--- src/rtl/connect4_temporizador_if.sv ---
// Bundle between the game controller/board and the per-turn timer:
// turn enables and column status in, expiry flags and automatic column out.
interface connect4_temporizador_if;
    logic       enTurno1;
    logic       enTurno2;
    logic [6:0] col_llena;
    logic       tiempo_terminado_J1;
    logic       tiempo_terminado_J2;
    logic       random_valido_J1;
    logic       random_valido_J2;
    logic [2:0] col_random;
    logic [3:0] segundos_restantes;
    logic       tablero_lleno;

    modport master (
        output enTurno1,
        output enTurno2,
        output col_llena,
        input  tiempo_terminado_J1,
        input  tiempo_terminado_J2,
        input  random_valido_J1,
        input  random_valido_J2,
        input  col_random,
        input  segundos_restantes,
        input  tablero_lleno
    );

    modport slave (
        input  enTurno1,
        input  enTurno2,
        input  col_llena,
        output tiempo_terminado_J1,
        output tiempo_terminado_J2,
        output random_valido_J1,
        output random_valido_J2,
        output col_random,
        output segundos_restantes,
        output tablero_lleno
    );
endinterface

--- src/rtl/connect4_temporizador.sv ---
// Per-turn countdown and automatic-move generator for Connect-4.
// Define CONNECT4_RANDOM_EN to start the column search at an LFSR-chosen column.
module connect4_temporizador #(
    parameter int CICLOS_POR_SEG = 50_000_000,
    parameter int TURNO_SEG      = 10,
    parameter int GAP_MAX        = 4
) (
    input logic                    clk,
    input logic                    rst,
    connect4_temporizador_if.slave bus
);

    localparam int PW = (CICLOS_POR_SEG > 1) ? $clog2(CICLOS_POR_SEG) : 1;
    localparam int GW = (GAP_MAX > 1) ? $clog2(GAP_MAX + 1) : 1;
    localparam logic [PW-1:0] PRESC_ULT = PW'(CICLOS_POR_SEG - 1);
    localparam logic [GW-1:0] GAP_ULT   = GW'(GAP_MAX - 1);
    localparam logic [3:0]    SEG_INI   = 4'(TURNO_SEG);

    typedef enum logic [2:0] {
        INACTIVO,
        CONTANDO,
        BUSCANDO,
        LISTO,
        LLENO
    } estado_t;

    estado_t       estado, estado_sig;
    logic          dueno, dueno_sig;
    logic [3:0]    seg, seg_sig;
    logic [PW-1:0] presc, presc_sig;
    logic [GW-1:0] gap, gap_sig;
    logic [2:0]    cand, cand_sig;
    logic [2:0]    intentos, intentos_sig;
    logic [2:0]    col, col_sig;
    logic [7:0]    lfsr, lfsr_sig;

    logic       en;
    logic       o;
    logic       reiniciar;
    logic       lfsr_fb;
    logic [2:0] cand_ini;
    logic [7:0] llena_ext;

    assign en        = bus.enTurno1 | bus.enTurno2;
    assign o         = bus.enTurno2;
    assign lfsr_fb   = lfsr[7] ^ lfsr[5] ^ lfsr[4] ^ lfsr[3];
    // Bit 7 never gets selected (cand stays 0..6); it only keeps the index in range.
    assign llena_ext = {1'b1, bus.col_llena};

`ifdef CONNECT4_RANDOM_EN
    assign cand_ini = (lfsr[2:0] == 3'd7) ? 3'd0 : lfsr[2:0];
`else
    assign cand_ini = 3'd0;
`endif

    always_ff @(posedge clk or posedge rst) begin
        if (rst) begin
            estado   <= INACTIVO;
            dueno    <= 1'b0;
            seg      <= 4'd0;
            presc    <= '0;
            gap      <= '0;
            cand     <= 3'd0;
            intentos <= 3'd0;
            col      <= 3'd0;
            lfsr     <= 8'hA5;
        end else begin
            estado   <= estado_sig;
            dueno    <= dueno_sig;
            seg      <= seg_sig;
            presc    <= presc_sig;
            gap      <= gap_sig;
            cand     <= cand_sig;
            intentos <= intentos_sig;
            col      <= col_sig;
            lfsr     <= lfsr_sig;
        end
    end

    always_comb begin
        estado_sig   = estado;
        dueno_sig    = dueno;
        seg_sig      = seg;
        presc_sig    = presc;
        gap_sig      = gap;
        cand_sig     = cand;
        intentos_sig = intentos;
        col_sig      = col;
        lfsr_sig     = {lfsr[6:0], lfsr_fb};
        reiniciar    = 1'b0;

        case (estado)
            INACTIVO: begin
                reiniciar = en;
            end

            CONTANDO: begin
                if (en && (o != dueno)) begin
                    reiniciar = 1'b1;
                end else begin
                    gap_sig = en ? '0 : gap + 1'b1;
                    if (presc == PRESC_ULT) begin
                        presc_sig = '0;
                        if (seg == 4'd1) begin
                            seg_sig      = 4'd0;
                            estado_sig   = BUSCANDO;
                            cand_sig     = cand_ini;
                            intentos_sig = 3'd0;
                        end else begin
                            seg_sig = seg - 4'd1;
                        end
                    end else begin
                        presc_sig = presc + 1'b1;
                    end
                    // A long silence means the game ended or the menu is up.
                    if (!en && (gap == GAP_ULT)) begin
                        estado_sig = INACTIVO;
                    end
                end
            end

            BUSCANDO: begin
                if (en && (o != dueno)) begin
                    reiniciar = 1'b1;
                end else if (!llena_ext[cand]) begin
                    col_sig    = cand;
                    estado_sig = LISTO;
                end else begin
                    cand_sig     = (cand == 3'd6) ? 3'd0 : cand + 3'd1;
                    intentos_sig = intentos + 3'd1;
                    if (intentos == 3'd6) begin
                        estado_sig = LLENO;
                    end
                end
            end

            LISTO, LLENO: begin
                reiniciar = en;
            end

            default: begin
                estado_sig = INACTIVO;
            end
        endcase

        // Restart wins over tick, expiry and gap timeout in the same cycle.
        if (reiniciar) begin
            estado_sig = CONTANDO;
            dueno_sig  = o;
            seg_sig    = SEG_INI;
            presc_sig  = '0;
            gap_sig    = '0;
        end
    end

    logic fin_turno;
    assign fin_turno = (estado == BUSCANDO) || (estado == LISTO) || (estado == LLENO);

    assign bus.tiempo_terminado_J1 = fin_turno && !dueno;
    assign bus.tiempo_terminado_J2 = fin_turno && dueno;
    assign bus.random_valido_J1    = (estado == LISTO) && !dueno;
    assign bus.random_valido_J2    = (estado == LISTO) && dueno;
    assign bus.tablero_lleno       = (estado == LLENO);
    assign bus.col_random          = col;
    assign bus.segundos_restantes  = seg;

endmodule

--- src/flat_wrapper.sv ---
// flat-port wrapper written by rule: the top's interface ports become plain ports
module connect4_temporizador_flat 
#(
    parameter int CICLOS_POR_SEG = 50_000_000,
    parameter int TURNO_SEG      = 10,
    parameter int GAP_MAX        = 4
)
  (clk, rst, bus_enTurno1, bus_enTurno2, bus_col_llena, bus_tiempo_terminado_J1, bus_tiempo_terminado_J2, bus_random_valido_J1, bus_random_valido_J2, bus_col_random, bus_segundos_restantes, bus_tablero_lleno);
  connect4_temporizador_if bus_i ();
  input logic clk;
  input logic rst;
  input wire logic [$bits(bus_i.enTurno1)-1:0] bus_enTurno1;
  input wire logic [$bits(bus_i.enTurno2)-1:0] bus_enTurno2;
  input wire logic [$bits(bus_i.col_llena)-1:0] bus_col_llena;
  output wire logic [$bits(bus_i.tiempo_terminado_J1)-1:0] bus_tiempo_terminado_J1;
  output wire logic [$bits(bus_i.tiempo_terminado_J2)-1:0] bus_tiempo_terminado_J2;
  output wire logic [$bits(bus_i.random_valido_J1)-1:0] bus_random_valido_J1;
  output wire logic [$bits(bus_i.random_valido_J2)-1:0] bus_random_valido_J2;
  output wire logic [$bits(bus_i.col_random)-1:0] bus_col_random;
  output wire logic [$bits(bus_i.segundos_restantes)-1:0] bus_segundos_restantes;
  output wire logic [$bits(bus_i.tablero_lleno)-1:0] bus_tablero_lleno;
  assign bus_i.enTurno1 = bus_enTurno1;
  assign bus_i.enTurno2 = bus_enTurno2;
  assign bus_i.col_llena = bus_col_llena;
  assign bus_tiempo_terminado_J1 = bus_i.tiempo_terminado_J1;
  assign bus_tiempo_terminado_J2 = bus_i.tiempo_terminado_J2;
  assign bus_random_valido_J1 = bus_i.random_valido_J1;
  assign bus_random_valido_J2 = bus_i.random_valido_J2;
  assign bus_col_random = bus_i.col_random;
  assign bus_segundos_restantes = bus_i.segundos_restantes;
  assign bus_tablero_lleno = bus_i.tablero_lleno;
  connect4_temporizador #(.CICLOS_POR_SEG(CICLOS_POR_SEG), .TURNO_SEG(TURNO_SEG), .GAP_MAX(GAP_MAX)) u_core (.clk(clk), .rst(rst), .bus(bus_i));
endmodule
--- config.mk ---
export PLATFORM = asap7
export DESIGN_NAME = connect4_temporizador_flat
export DESIGN_NICKNAME = d
export VERILOG_FILES = /design/src/rtl/connect4_temporizador_if.sv /design/src/rtl/connect4_temporizador.sv /design/src/flat_wrapper.sv
export SDC_FILE = /design/constraint.sdc
export NUM_CORES = 1
export LEC_CHECK = 0
export ABC_AREA = 1
export BUFFER_PORTS_ARGS = -buffer_cell BUFx4_ASAP7_75t_R
export CAP_MARGIN = 20
export CORE_ASPECT_RATIO = 0.5
export CORE_MARGIN = 3
export CORE_UTILIZATION = 62
export CORNER = TC
export CTS_BUF_LIST = BUFx4_ASAP7_75t_R BUFx8_ASAP7_75t_R BUFx16f_ASAP7_75t_R
export DETAILED_ROUTE_END_ITERATION = 10
export PLACE_DENSITY = 0.92
export SLEW_MARGIN = 20
export SYNTH_ARGS = -nofsm -noshare
export SYNTH_HDL_FRONTEND = slang
export SYNTH_SLANG_ARGS = --single-unit
export TNS_END_PERCENT = 20
--- constraint.sdc ---
# times in ps, capacitances in fF
create_clock -name clk -period 340 [get_ports clk]
set_clock_uncertainty 10 [all_clocks]
set_input_delay 34 -clock clk [delete_from_list [all_inputs] [get_ports clk]]
set_output_delay 34 -clock clk [all_outputs]
set_load 1 [all_outputs]
==> Yosys cells after proc, flatten, opt, wreduce, memory -nomap -nowiden <==
Index checks and enable logic that the tools add are counted.
{ "totals": {"ff_bits": 46, "latchBits": 0, "ramBits": 0, "rom_bits": 0, "in_bits": 11, "output_inout_bits": 12, "memories": 0} }
{ "op_classes": {"add_sub_neg": 5, "n_mul": 0, "div_mod_pow": 0, "magnitude_cmp": 1, "n_eq_ne": 22, "n_shift": 0, "n_mux": 36, "n_bitwise": 3, "n_reduce_logical": 21} }
{ "ops": {"columns": ["cell", "n"], "rows": [
  ["26-bit two-way mux", 4],
  ["3-bit two-way mux", 20],
  ["26-bit by 1-bit adder with 26-bit output (second input constant)", 1],
  ["26-bit equality test (second input constant)", 1],
  ["4-bit two-way mux", 5],
  ["3-bit case mux with 2 select lines", 2],
  ["6-bit AND reduction", 2],
  ["2-bit by 1-bit != test with 1-bit output (second input constant)", 5],
  ["3-bit by 1-bit adder with 3-bit output (second input constant)", 3],
  ["3-bit by 2-bit equality test with 1-bit output (second input constant)", 3],
  ["3-bit equality test (second input constant)", 3],
  ["3-bit case mux with 3 select lines", 1],
  ["4-bit by 1-bit != test with 1-bit output (second input constant)", 2],
  ["1-bit logical AND", 6],
  ["3-bit by 2-bit != test with 1-bit output (second input constant)", 2],
  ["3-bit AND reduction", 2],
  ["2-bit nonzero test", 3],
  ["4-bit by 1-bit equality test with 1-bit output (second input constant)", 1],
  ["3-bit by 4-bit < comparator with 1-bit output (second input constant)", 1],
  ["2-bit != test (second input constant)", 2],
  ["4-bit by 3-bit != test with 1-bit output (second input constant)", 1],
  ["4-bit by 1-bit subtractor with 4-bit output (second input constant)", 1],
  ["1-bit binary-select mux with 3-bit select", 1],
  ["3-bit by 1-bit equality test with 1-bit output (second input constant)", 1],
  ["11 further kinds", 15]
]} }

==> Logic depth before layout (Yosys ltp) <==
{ "logic_depth": {"ltp_word": 7, "ltp_mapped": 10, "mapped_depth_nobuf": 10} }

==> Least setup slack after synthesis <==
Ideal clock, no wire load.
{ "synth_timing": {"path_type": "flip-flop to flip-flop", "from": "register u_core.estado[0]", "to": "register u_core.gap[2]", "arrival_time_ps": 285.1, "required_ps": 309.0, "setup_slack_ps": 23.9, "path_stages_with_launch": 10, "period_less_slack_ps": 316.1, "cell_sequence": "DFFASRHQNx1 -> INVx2 -> NAND3x1 -> NAND2x2 -> NAND2x2 -> NAND2x2 -> NOR2x2 -> BUFx12f -> OR3x1 -> NAND2x2"} }
{ "synth_via": {"elab_chain_len": 5, "word_cells_on_any_way": 12, "classes_between": "5 x eq/ne; 2 x mux; 5 x reduce/logical"} }
{ "synth_lines": {"columns": ["element", "line_no", "source"], "rows": [
  ["from (decl)", "connect4_temporizador.sv:27", "estado_t estado, estado_sig;"],
  ["from (signal assigned)", "connect4_temporizador.sv:68", "estado <= estado_sig;"],
  ["3-bit equality test (tied with other cells)", "connect4_temporizador.sv:92", "case (estado)"],
  ["3-bit OR reduction (no source line) or 2-bit OR reduction (tied branches)", null, null],
  ["1-bit case mux with 2 select lines", "connect4_temporizador.sv:92", null],
  ["2-bit by 1-bit != test with 1-bit output (no source line) or 2-bit nonzero test (tied branches)", null, null],
  ["2-bit AND reduction (no source line)", null, null],
  ["to (signal assigned)", "connect4_temporizador.sv:72", "gap <= gap_sig;"],
  ["to (decl)", "connect4_temporizador.sv:31", "logic [GW-1:0] gap, gap_sig;"]
]} }
Several ways; a longest one is shown, not always the timed one.
A chain may end at the register's enable or synchronous reset.

==> Worst setup path in the final report <==
{ "layout_timing": {"from": "register u_core.estado[2]", "to": "register u_core.presc[11]"} }
{ "layout_via": {"elab_chain_len": 5, "word_cells_on_any_way": 12, "classes_between": "5 x eq/ne; 2 x mux; 5 x reduce/logical"} }
{ "layout_lines": {"columns": ["element", "line_no", "source"], "rows": [
  ["3-bit equality test (tied with other cells)", "connect4_temporizador.sv:92", null],
  ["3-bit OR reduction (no source line) or 2-bit OR reduction (tied branches)", null, null],
  ["1-bit case mux with 2 select lines", "connect4_temporizador.sv:92", null],
  ["2-bit by 1-bit != test with 1-bit output (no source line) or 2-bit nonzero test (tied branches)", null, null],
  ["2-bit AND reduction (no source line)", null, null],
  ["to (signal assigned)", "connect4_temporizador.sv:71", "presc <= presc_sig;"],
  ["to (decl)", "connect4_temporizador.sv:30", "logic [PW-1:0] presc, presc_sig;"]
]} }
Several ways; a longest one is shown, not always the timed one.

==> results by group <==
GRT
  – Grt M4 use: 1.91%
  – GRT M3 Usage: 10.4%
  – Global Route Usage Sum: 4.84%
  – Grt peak-use layer: M3
  – Largest net degree at the start of global routing: 47
  – First-pass GRT wire length: 1530 um
  – Vias in the first global route: 3263
  – Global route overflow: 0
  – Grt M2 use: around 10%

Power
  – Max VDD drop: 0.00573 V
  – Leakage power: 43.1 nW
  – Pwr/cell area: 11500 nW/um^2

Worst setup path
  – Crit end category: register
  – CP Data Required Time: around 370 ps
  – Critical Path Source Type: register
  – Crit Path Max Fanout: 8
  – Critical setup path kind: reg -> reg
  – Worst EP arrival: roughly 370 ps

CTS
  – Clock latency at the later pin of the worst-skew pair: 60 ps
  – Reg clk slew, reported paths: between 20 and 30 ps
  – Longest Clk Path Bufs: 2
  – CTS H-tree lvls: 2
  – CTS tree: done
  – Clk root buf: BUFx4
  – Clk sinks: 46
  – Total CTS buffers: 5

Detailed routing
  – Via count: 3524
  – Initial drt markers: between 60 and 70
  – Routed WL: just over 900 um
  – # DRC: 0
  – Antenna Violating Nets Remaining: 0
  – DRT Pass-1 Iters: 4
  – Via-to-Cell Ratio: between 6 and 7
  – Drt wl/cell: 1.76 um

Min path
  – Worst min-delay path category: in -> reg

STA
  – Number of setup violations in the final report: 0
  – Max Fclk: 2.99 GHz
  – Max-slew headroom: 33.9%
  – Period utilization: 98.2%
  – Final WS setup: 6.04 ps
  – Setup TNS: 0 ps
  – Final hold slack: approximately 10 ps
  – Final hold violation count: 0
  – Final worst path period need: 334 ps
  – RSZ-0062 raised after global routing: true
  – Fin. max-slew vios: 0
  – Least-Margin Pin Slew: 212 ps

Logic synthesis
  – Number of warnings issued by yosys: 1
  – Post-synth ARST share: 100%
  – Register bit count reported by yosys: 46
  – Register area share after synthesis: 34.0%
  – Syn Area/Cell: ~0.13 sq um
  – Syn Std Cell Area: 51.3 sq um
  – Synth cell types: 38
  – Cell count after synthesis: 399
  – Post-synth top flop: DFFASRHQNx1

Placed design
  – Post-Place Cell Area: roughly 57 sq um
  – Pre-CTS setup slack: 5.20 ps
  – GP Congestion: 0.563
  – HPWL after DPL: 749 um
  – Post-placement cell count: 514
  – IO Port Bufs: 22

Cells and area
  – Final Non-Filler Cells: between 500 and 600
  – Most frequent cells in the layout: INVx1, NAND2x1, NOR2x1
  – Commonest non-fill, non-tap cell in the layout: INVx1
  – FF+latch area: approximately 17 sq um
  – Ant. Diodes: 0
  – Final #Nets: ~490
  – Multi-input gate area: 29.8 sq um
  – Filler cells: 385
  – Final instance area: slightly below 60 sq um
  – Share of layout cells above drive strength 1: 24.2%
  – Syn-to-layout area delta: 13.2%

Floorplanning
  – Starting density of the core: between 60% and 70%
  – Core outline area: 76.0 sq um
  – Total die area: 235 sq um
  – Core Rows: 22
  – Die height: 12.4 um
  – Ports: 23
  – Die Span X: 18.9 um

Run
  – Number of max-cap violations: 0

Run status
  – Status: finished, final reports clean
worst paths after layout:
path / startpoint / depth (start not counted) / slack, ps / endpoint
min in group asynchronous: rst / 2 / 13 / u_core.intentos[2]
setup reg to reg: u_core.estado[2] / 9 / 6 / u_core.presc[11]
setup / recovery: u_core.estado[2] / 9 / 6 / u_core.presc[11]
hold / removal: bus_enTurno2 / 3 / 10 / u_core.dueno
hold reg to reg: u_core.bus.col_random[1] / 1 / 46 / u_core.bus.col_random[1]
max in group asynchronous: rst / 2 / 263 / u_core.presc[25]
metrics by stage:
| stage | total power [mW] | utilization (%) |
|---|---|---|
| 2_1_floorplan | 0.523 | - |
| 3_3_place_gp | 0.573 | 74.9 |
| 3_5_place_dp | 0.580 | 74.9 |
| 4_1_cts | 0.665 | 76.0 |
| 5_1_grt | 0.699 | 76.4 |
| 6_report | 0.671 | 76.4 |
what timing repair did:
action                                 4_1_cts  5_1_grt
hold buffers                                 1        0
setup endpoints to repair                    0        9
resized for setup                            0        1
endpoints found under the hold margin        1        0
setup buffers                                0        4
logic make-up after synthesis:
group           share of synthesized area, %
xor+xnor                                2.84
simple gates                            37.0
buf+inv                                 7.81
flops                                   34.0
compound gates                          18.3
other cells                           0.0852
worst max-delay path, stage by stage (launching register included):
cell,delay [ps]
DFFASRHQNx1,90
NAND3x1,42
NAND2x2,20
NAND2x2,19
NAND2x2,17
BUFx3,31
OA21x2,39
NAND2x1,23
NAND2x1,13
NOR2x1,11
metal layers:
layer / wire (um) / part of all wire [%]
M5: 14 / 1.5
M3: 477 / 51
M2: 315 / 34
M7: 0 / 0
M4: 118 / 13
M6: 1 / 0.11
sequential cells by signal, indices dropped and copies added (netlist names):
name	cells
u_core.presc	26
u_core.bus.segundos_restantes	4
u_core.bus.col_random	3
u_core.cand	3
u_core.estado	3
u_core.gap	3
u_core.intentos	3
u_core.dueno	1
synth_stat cells, types with 2 or more instances:
library cell | n | share of area, %
AND2x2 | 21 | 3.6
XOR2x2 | 7 | 2.2
NAND2x2 | 7 | 2.0
NOR2x1 | 50 | 8.5
INVx1 | 57 | 4.9
BUFx6f | 2 | 0.57
AOI21x1 | 22 | 5.0
OA21x2 | 11 | 2.2
AO21x1 | 10 | 1.7
AND4x1 | 3 | 0.60
INVx3 | 3 | 0.43
INVx2 | 4 | 0.45
DFFASRHQNx1 | 46 | 34
NOR2x2 | 8 | 2.3
OR3x1 | 5 | 0.85
NOR3x1 | 4 | 1.2
BUFx3 | 4 | 0.68
AND3x1 | 18 | 3.1
NAND3x1 | 14 | 4.4
NAND2x1 | 51 | 8.7
OAI21x1 | 34 | 7.7
OR4x1 | 2 | 0.40
cell type report:
cell class,count,area share [%]
multi-input combinational,279,51.4
sequential,46,30.0
timing repair buffer,39,6.40
inverter,65,5.27
tie,46,3.46
tap,44,2.21
clock buffer,5,0.878
clock inverter,3,0.426
where the power goes:
group	internal (mW)	switching (mW)
combinational	0.151	0.259
clock	0.0311	0.0562
sequential	0.143	0.0302
total	0.325	0.346
No activity file was read; power rests on OpenSTA's default activity.
